$ cat config.mk
export PLATFORM = ihp-sg13g2
export DESIGN_NAME = pc_addr_ir_flat
export DESIGN_NICKNAME = d
export VERILOG_FILES = /design/src/rtl/pc_addr_ir_pkg.sv /design/src/rtl/pc_addr_ir_if.sv /design/src/rtl/reg_file16.sv /design/src/rtl/pc_addr_ir.sv /design/src/flat_wrapper.sv
export SDC_FILE = /design/constraint.sdc
export NUM_CORES = 1
export LEC_CHECK = 0
export BUFFER_PORTS_ARGS = -buffer_cell sg13g2_buf_2
export CORE_UTILIZATION = 40
export CTS_CLUSTER_SIZE = 4
export DETAILED_ROUTE_END_ITERATION = 8
export PLACE_DENSITY = 0.58
export RECOVER_POWER = 25
export REMOVE_ABC_BUFFERS = 1
export SYNTH_ARGS = -nofsm -noshare
export SYNTH_HDL_FRONTEND = slang
export SYNTH_SLANG_ARGS = --single-unit
$ cat constraint.sdc
create_clock -name clk -period 2 [get_ports clk]
set_clock_uncertainty 0.2 [all_clocks]
set_input_delay 0.1 -clock clk [delete_from_list [all_inputs] [get_ports clk]]
set_output_delay 0.1 -clock clk [all_outputs]
set_load 0.02 [all_outputs]
$ cat src/rtl/pc_addr_ir_pkg.sv
// Shared constants, types and the immediate sign-extender for the pc_addr_ir datapath slice.
package pc_addr_ir_pkg;

  localparam int unsigned DATA_W   = 16;
  localparam int unsigned ID_W     = 4;
  localparam int unsigned IMM_W    = 12;
  localparam int unsigned RF_DEPTH = 2 ** ID_W;

  // Register-ID field deliberately overlaps the upper immediate bits.
  localparam int unsigned ID_MSB  = 11;
  localparam int unsigned ID_LSB  = 8;
  localparam int unsigned IMM_MSB = 11;

  typedef logic [DATA_W-1:0] word_t;
  typedef logic [ID_W-1:0]   reg_id_t;

  function automatic word_t sign_ext12(input logic [IMM_W-1:0] imm);
    return {{(DATA_W - IMM_W){imm[IMM_MSB]}}, imm};
  endfunction

endpackage

$ cat src/rtl/pc_addr_ir_if.sv
// Control/data bundle between fetch, the pc_addr_ir slice and the ALU/memory stage.
interface pc_addr_ir_if;
  import pc_addr_ir_pkg::*;

  logic  enable;
  word_t instruction;
  logic  set_id;
  logic  write;
  word_t data_in;
  logic  cr_write;
  word_t cr_data_in;
  word_t read_data_a;
  word_t cool_data;
  word_t seout;

  modport master (
    output enable, instruction, set_id, write, data_in, cr_write, cr_data_in,
    input  read_data_a, cool_data, seout
  );

  modport slave (
    input  enable, instruction, set_id, write, data_in, cr_write, cr_data_in,
    output read_data_a, cool_data, seout
  );

endinterface

$ cat src/rtl/reg_file16.sv
// 16-entry register file: asynchronous read, synchronous write, asynchronous active-low clear.
module reg_file16
  import pc_addr_ir_pkg::*;
(
  input  logic    clk,
  input  logic    rst_n,
  input  logic    we_i,
  input  reg_id_t addr_i,
  input  word_t   wdata_i,
  output word_t   rdata_o
);

  word_t mem_q [RF_DEPTH];

  always_ff @(posedge clk or negedge rst_n) begin
    if (!rst_n) begin
      for (int unsigned i = 0; i < RF_DEPTH; i++) begin
        mem_q[i] <= '0;
      end
    end else if (we_i) begin
      mem_q[addr_i] <= wdata_i;
    end
  end

  // No write-through bypass: a written value appears after the write edge.
  assign rdata_o = mem_q[addr_i];

endmodule

$ cat src/rtl/pc_addr_ir.sv
// Front-end datapath slice: IR, immediate sign-extender, ID-addressed register file and CR.
// Define CR_BYPASS_EN to forward a pending CR load combinationally onto cool_data.
module pc_addr_ir
  import pc_addr_ir_pkg::*;
(
  input logic         clk,
  input logic         rst_n,
  pc_addr_ir_if.slave bus
);

  word_t   ir_q;
  word_t   cr_q;
  reg_id_t id_q;
  word_t   rf_rdata;

  // ID samples the pre-edge IR, so a freshly loaded instruction needs set_id a cycle later.
  always_ff @(posedge clk or negedge rst_n) begin
    if (!rst_n) begin
      ir_q <= '0;
      id_q <= '0;
      cr_q <= '0;
    end else begin
      if (bus.enable) begin
        ir_q <= bus.instruction;
      end
      if (bus.set_id) begin
        id_q <= ir_q[ID_MSB:ID_LSB];
      end
      if (bus.cr_write) begin
        cr_q <= bus.cr_data_in;
      end
    end
  end

  reg_file16 u_reg_file (
    .clk     (clk),
    .rst_n   (rst_n),
    .we_i    (bus.write),
    .addr_i  (id_q),
    .wdata_i (bus.data_in),
    .rdata_o (rf_rdata)
  );

  assign bus.read_data_a = rf_rdata;
  assign bus.seout       = sign_ext12(ir_q[IMM_MSB:0]);

`ifdef CR_BYPASS_EN
  assign bus.cool_data = bus.cr_write ? bus.cr_data_in : cr_q;
`else
  assign bus.cool_data = cr_q;
`endif

  // Opcode bits are consumed downstream, not here.
  logic unused_ir_hi;
  assign unused_ir_hi = ^ir_q[DATA_W-1:IMM_W];

endmodule

$ cat src/flat_wrapper.sv
// flat-port wrapper written by rule: the top's interface ports become plain ports
module pc_addr_ir_flat import pc_addr_ir_pkg::*;
  (clk, rst_n, bus_enable, bus_instruction, bus_set_id, bus_write, bus_data_in, bus_cr_write, bus_cr_data_in, bus_read_data_a, bus_cool_data, bus_seout);
  pc_addr_ir_if bus_i ();
  input logic clk;
  input logic rst_n;
  input wire logic [$bits(bus_i.enable)-1:0] bus_enable;
  input wire logic [$bits(bus_i.instruction)-1:0] bus_instruction;
  input wire logic [$bits(bus_i.set_id)-1:0] bus_set_id;
  input wire logic [$bits(bus_i.write)-1:0] bus_write;
  input wire logic [$bits(bus_i.data_in)-1:0] bus_data_in;
  input wire logic [$bits(bus_i.cr_write)-1:0] bus_cr_write;
  input wire logic [$bits(bus_i.cr_data_in)-1:0] bus_cr_data_in;
  output wire logic [$bits(bus_i.read_data_a)-1:0] bus_read_data_a;
  output wire logic [$bits(bus_i.cool_data)-1:0] bus_cool_data;
  output wire logic [$bits(bus_i.seout)-1:0] bus_seout;
  assign bus_i.enable = bus_enable;
  assign bus_i.instruction = bus_instruction;
  assign bus_i.set_id = bus_set_id;
  assign bus_i.write = bus_write;
  assign bus_i.data_in = bus_data_in;
  assign bus_i.cr_write = bus_cr_write;
  assign bus_i.cr_data_in = bus_cr_data_in;
  assign bus_read_data_a = bus_i.read_data_a;
  assign bus_cool_data = bus_i.cool_data;
  assign bus_seout = bus_i.seout;
  pc_addr_ir u_core (.clk(clk), .rst_n(rst_n), .bus(bus_i));
endmodule
After elaboration in Yosys (flattened, before gate mapping)
Index checks and enable logic that the tools add are counted.

Bits in registers: 288. Output and inout port bits: 48. Input port bits: 54. Logic and storage cells: 29.

Mux-type cells: 6. Reductions and logical operators: 1. Magnitude comparators: 2. Bitwise operators: 1.

Operators by type and width (count): bitwise mux 256 bit (1); binary-select mux 16 bit (select 4 bit) (1); demux 16 bit (select 4 bit) (1); 2-to-1 mux 16 bit (3); >= comparator 5 bit, second input constant (1); < comparator 5 x 1 -> 1 bit, second input constant (1); NOT 4 -> 5 bit (1); logical AND 1 bit (1).

Logic depth before layout (Yosys ltp)
Gate-level depths: netlist of run 1.

Depth after elaboration: 6. Gate-level depth with buffers: 6.

By module
From an unflattened synthesis of run 1, not the netlist that was laid out.

Cells, all modules: 811. Area total of the unflattened synthesis: 23992.4 um2.

By module, submodules not included: reg_file16 (times used 1, cells an instance 740, area an instance 21689.9 um2); pc_addr_ir (times used 1, cells an instance 71, area an instance 2302.5 um2).

Worst setup path before layout of run 1
No wires, ideal clock.

Path type: register to output. Start: register u_core.id_q[1]. End: output bus_read_data_a[0]. Data required time: 1.700 ns. Cell stages (with the launch flop): 7. Setup slack: 0.726 ns. Arrival time: 0.974 ns. Cells stage by stage: dfrbpq_1 buf_8 buf_8 buf_4 mux4_1 a22oi_1 nand2_1.

Cells in the longest elaborated chain, start to end: 4.

RTL lines: from (decl) (line pc_addr_ir.sv:13) `reg_id_t id_q;`; from (signal assigned) (line pc_addr_ir.sv:27) `id_q <= ir_q[ID_MSB:ID_LSB];`; NOT 4 -> 5 bit (implied by the code) (line reg_file16.sv:26) `assign rdata_o = mem_q[addr_i];`; binary-select mux 16 bit (select 4 bit) (line reg_file16.sv:26); 2-to-1 mux 16 bit (implied by the code) (2 in series) (line reg_file16.sv:26); to (decl) (line flat_wrapper.sv:14) `output wire logic [$bits(bus_i.read_data_a)-1:0] bus_read_data_a;`.

Every way passes these cells. The select of a mux whose other input is x is not followed.

Final worst setup path of run 1
Start: register u_core.id_q[1]. End: output bus_read_data_a[10].

The elaborated chain is that of the path after synthesis.

==> results.yml, run 1 <==
outcome:
  status: "complete, but fails checks"
  violations: "fanout limit"
floorplan:
  initial_core_util: 0.407
  die_w_um: 281
  die_y_um: 281
  fp-row-count: 64
  coreArea_um2: 59300
  taps: 0
  dieArea_um2: 78800
  num_io_pins: 102
critical_path:
  r2r_end: "u_core.u_reg_file.mem_q[47]$_DFFE_PN0P_"
  cp.required_ns: 1.70
  cp-endpoint: "bus_read_data_a[10]"
  rrSetupSlack_ns: 0.18
  r2r-start: "u_core.id_q[2]$_DFFE_PN0P_"
  path_max_fanout: 8
  cp-start-kind: "register"
  crit_start: "u_core.id_q[1]$_DFFE_PN0P_"
  crit_type: "reg -> out"
  r2r_cells: 5
  cp.arrival_ns: 1.60
  end_kind: "primary output"
cts:
  cts_buffers: 89
  cts-root-buf: "buf_8"
  path_clk_slew_ns: 0.02
  cts_tree: "done"
  cts_setup_buffers: 0
  max-clock-path-buffers: 3
  clk_latency_ns: 0.38
  cts_sinks: 288
  cts_htree_levels: 4
route:
  via_count: 7767
  post_drt_wl_per_cell_um: 39.4
  detail_route.wirelength_um: 45600
  route.detailed.drc: 0
  viasPerCell: 6.71
  drtAntennaViolNets: 0
  drt_iter0_drc: 266
  drtPass1Iterations: 4
logic_synthesis:
  yosys.area.top_type_share: 0.584
  synth_area_um2: 24200
  synthTopCellsByArea: "dfrbpq_1 (58%), mux2_1 (18%), mux4_1 (10%)"
  netlist_instances: 811
  synth-seq-cells: 288
  ys_seq_area_frac: 0.584
  yosysTopAreaCell: "dfrbpq_1"
  avgSynthCellArea_um2: 29.8
  yosysMostFrequentCell: "dfrbpq_1"
  ys_warn_count: 1
  synthTopCellsByCount: "dfrbpq_1 (288), mux2_1 (239), mux4_1 (64)"
  synthFlopType: "dfrbpq_1"
  ys_types: 22
timing:
  period_share: 0.950
  min_period_ns: 1.90
  tightestPinTransition_ns: 0.364
  relSlewSlack: 0.855
  timing.fmax_ghz: 0.526
  setup_violations: 0
  drv_fanout: 1
  rsz0062_at_grt: "false"
  slew_viol_final: 0
  hold_violations: 0
  finalSetupTns_ns: 0
worst_hold_path:
  min_path_type: "in -> reg"
power_and_ir_drop:
  switchingPower_mw: 4.48
  ir_worst_vdd_mv: 15.0
  pwr-share-comb: 0.145
  power.share.sequential: 0.483
  switching_share: 0.178
  cellLeakagePower_nw: 2120
  cellPowerDensity_nw_per_um2: 827
  clockPowerShare: 0.372
  p_int_mw: 20.7
global_route:
  grt_pass1_vias: 9001
  antenna_found_initial: 0
  grt.overflow.total: 0
  grt_pass1_wl_um: 68700
  global_route.usage.total: 0.0774
  grt_use_metal2: 0.170
  grt_max_degree: 17
  use_metal3: 0.141
  grt_use_metal4: 0.000493
  busiest_layer: "Metal2"
place:
  post-place-cells: 986
  gp_congestion: 0.574
  io_buffers: 97
  dp_hpwl_um: 30800
final_layout:
  fin_nets: 1206
  syn2layout_area_growth_pct: 26.2
  drive_gt1_frac: 0.229
  instances_no_fill: 1158
  final_core_util: 0.514
  antenna_cells: 0
flow_run:
  maxCapViolations: 0
placed cells by master (no fill, tap or decap), drive strengths merged:
cell type,n
buf,368
dfrbpq,288
mux2,288
dlygate4sd3,75
mux4,64
a22oi,32
nand2,17
nor2,10
nor3,6
nand2b,3
nand3b,2
nor2b,2
and2,1
nor4,1
nand3,1
logic make-up after synthesis:
family | count (synthesis) | synth area share
compound gates | 32 | 0.0144
buf+inv | 96 | 0.0644
flops | 288 | 0.584
mux | 352 | 0.321
simple gates | 43 | 0.0162
worst min path at each step:
| stage | from | to | slack [ns] | cells after the start |
|---|---|---|---|---|
| 2_1_floorplan | rst_n | u_core.bus.cool_data[0]$_DFFE_PN0P_ | -0.003 | 0 |
| 3_3_place_gp | bus_instruction[1] | u_core.ir_q[1]$_DFFE_PN0P_ | 0.09 | 2 |
| 3_5_place_dp | bus_cr_data_in[6] | u_core.bus.cool_data[6]$_DFFE_PN0P_ | 0.09 | 2 |
| 4_1_cts | bus_data_in[5] | u_core.u_reg_file.mem_q[69]$_DFFE_PN0P_ | 0.03 | 3 |
| 5_1_grt | bus_data_in[0] | u_core.u_reg_file.mem_q[64]$_DFFE_PN0P_ | 0.02 | 3 |
| 6_report | bus_data_in[5] | u_core.u_reg_file.mem_q[69]$_DFFE_PN0P_ | 0.08 | 3 |
sequential cells by signal, summed over array words and instances (netlist names):
| signal | cells |
|---|---|
| u_core.u_reg_file.mem_q | 256 |
| u_core.id_q | 4 |
| u_core.bus.cool_data | 16 |
| u_core.ir_q | 12 |
stage by stage:
step	total power [mW]	cell area (um^2)	setup WS, ns	hold WS, ns
finish	25.2	30500	0.100	0.0795
detailed placement	15.8	24900	0.170	0.0915
CTS	25.3	30500	0.0188	0.0326
floorplan	14.8	22600	-1.95	-0.00299
global route	26.0	30500	0.0102	0.0227
global placement	15.7	24900	0.208	0.0894
power by group through the flow:
stage	clock network, mW	logic [mW]	registers, mW
after global routing	9.71	3.95	12.4
after global placement	0	3.52	12.2
after floorplan	0	2.78	12.0
after detailed placement	0	3.54	12.2
final	9.39	3.66	12.2
after CTS	9.44	3.70	12.2
timing repair:
action,4_1_cts,5_1_grt
setup endpoints to repair,16,15
hold endpoints to repair,216,0
gates resized for setup,8,7
hold buffers,75,0
cell type report:
cell class	count	area, um^2
fill	2971	28900
sequential	288	14100
multi-input combinational	427	8500
clock buffer	97	4380
timing repair buffer	346	3490
per-layer routing:
metal   wire length (um)  vias to the layer above
Metal5                 0                        -
Metal4               614                        0
Metal1                 -                     4007
Metal2             22400                     3677
Metal3             22600                       83
worst max-delay path: stages, from the launching register on:
cell	delay (ns)
dfrbpq_2	0.24
buf_2	0.18
buf_4	0.21
mux4_1	0.26
a22oi_1	0.12
nand2_1	0.09
buf_2	0.11
Power figures use the tool's default switching activity.
==> inputs of run 2 (changes only) <==
CAP_MARGIN = 20   (was unset)
CTS_BUF_LIST = sg13g2_buf_16   (was unset)
REMOVE_ABC_BUFFERS = unset   (was 1)
==> results.yml, run 2 (synthesized netlist as in run 1, its figures left out) <==
route:
  metal3_length_um: 21300
  drtPass1Iterations: 4
  route.detailed.drc: 0
  drtAntennaViolNets: 0
  viasPerCell: 6.66
  drt_iter0_drc: 298
  post_drt_wl_per_cell_um: 39.1
  wl_metal2_um: 23500
  detail_route.wirelength_um: 45200
  via_count: 7701
  metal4_wirelength_um: 423
critical_path:
  cp.required_ns: 1.70
  path_max_fanout: 8
  crit_chain: "buf_8 -> buf_4 -> buf_4 -> mux4_1 -> a22oi_1 -> nand2_1 -> buf_2"
  cp-start-kind: "register"
  cpMostUsedCell: "buf_4"
  crit_type: "reg -> out"
  end_kind: "primary output"
  cp_slowest_stage_delay_ns: 0.23
  cp_slowest_cell: "mux4_1"
  cp.arrival_ns: 1.55
timing:
  relSlewSlack: 0.805
  tightestPinTransition_ns: 0.490
  setup_violations: 0
  min_period_ns: 1.85
  finalSetupTns_ns: 0
  rsz0062_at_grt: "false"
  hold_violations: 0
  period_share: 0.926
  timing.fmax_ghz: 0.540
  slew_viol_final: 0
  drv_fanout: 1
floorplan:
  num_io_pins: 102
  fp-row-count: 64
  die_w_um: 281
  initial_core_util: 0.407
  taps: 0
  dieArea_um2: 78800
  die_y_um: 281
  coreArea_um2: 59300
final_layout:
  top_register: "u_core.u_reg_file.mem_q"
  syn2layout_area_growth_pct: 25.7
  fillers: 2981
  largest_register_ffs: 256
  antenna_cells: 0
  instances_no_fill: 1156
  drive_gt1_frac: 0.224
  layout_common_cells: "dfrbpq_1 (288), mux2_1 (239), buf_1 (180), buf_16 (97), buf_2 (92)"
  final_common_cell: "dfrbpq_1"
  fin_nets: 1204
power_and_ir_drop:
  ir_worst_vdd_mv: 9.32
  cellPowerDensity_nw_per_um2: 832
  cellLeakagePower_nw: 2120
outcome:
  violations: "fanout limit"
  status: "complete, but fails checks"
logic_synthesis:
  syn_nets: 865
global_route:
  grt_pass1_vias: 8828
  grt_max_degree: 17
  grt_pass1_wl_um: 67400
  antenna_found_initial: 0
  global_route.usage.total: 0.0753
  grt.overflow.total: 0
cts:
  cts_tree: "done"
  cts_buffers: 89
  cts_setup_buffers: 0
  path_clk_slew_ns: 0.02
  clk_latency_ns: 0.31
  cts-root-buf: "buf_16"
  max-clock-path-buffers: 3
  cts_htree_levels: 4
  cts_sinks: 288
worst_hold_path:
  min_path_type: "in -> reg"
place:
  gp_congestion: 0.471
  dp_hpwl_um: 31700
  post-place-cells: 1000
  io_buffers: 97
flow_run:
  maxCapViolations: 0
==> run 2: per-stage QoR <==
step                      setup WS [ns]  utilization  area (um^2)  total power [mW]  hold WS, ns
after floorplan                   0.726            -        24200              14.8     -0.00299
after global placement            0.270        0.422        25100              15.7       0.0902
after detailed placement          0.268        0.422        25100              15.8       0.0899
after CTS                       0.00414        0.513        30400              25.4       0.0179
after global routing            0.00422        0.512        30400              26.1       0.0290
final                             0.149        0.512        30400              25.3       0.0573
==> run 2: power by group <==
part	internal, mW	switching (mW)
Combinational	2.42	1.25
Clock	7.01	2.43
Sequential	11.3	0.857
Total	20.7	4.54
==> run 2: repair_timing <==
item | in CTS | in global routing
resized for setup | 1 | 14
hold buffers | 59 | 0
pin swaps | 0 | 1
endpoints found under the setup margin | 1 | 15
endpoints found under the hold margin | 220 | 0
==> run 2: final cells by class <==
class	count	area, um^2	area share
Sequential cell	288	14100	0.465
Multi-Input combinational cell	427	8500	0.280
Clock buffer	97	4400	0.145
Timing Repair Buffer	344	3360	0.111
==> run 2: path summary, 6_finish.rpt <==
kind,slack [ns],endpoint,depth (start not counted),startpoint
min in group asynchronous,0.24,u_core.bus.cool_data[3]$_DFFE_PN0P_,2,rst_n
min reg2reg,0.11,u_core.u_reg_file.mem_q[239]$_DFFE_PN0P_,1,u_core.u_reg_file.mem_q[239]$_DFFE_PN0P_
max,0.15,bus_read_data_a[14],7,u_core.id_q[1]$_DFFE_PN0P_
min,0.06,u_core.ir_q[1]$_DFFE_PN0P_,3,bus_enable
max in group asynchronous,0.42,u_core.u_reg_file.mem_q[102]$_DFFE_PN0P_,6,rst_n
max reg2reg,0.25,u_core.u_reg_file.mem_q[194]$_DFFE_PN0P_,5,u_core.id_q[1]$_DFFE_PN0P_
==> run 2: worst max-delay path: cells and delay by family, from the launching register on <==
kind                   cells  cell delay [ns]
muxes                      1             0.23
DFF                        1             0.21
AOI/OAI and AO/OA          1             0.15
buffers and inverters      4             0.54
and+or+nand+nor            1             0.10
==> run 2: routing by layer <==
layer / part of all wire / vias to the layer above / GRT usage
Metal5: 0 / - / 0
Metal4: 0.0094 / 0 / 0
Metal3: 0.47 / 56 / 0.128
Metal2: 0.52 / 3663 / 0.177
Metal1: - / 3982 / -
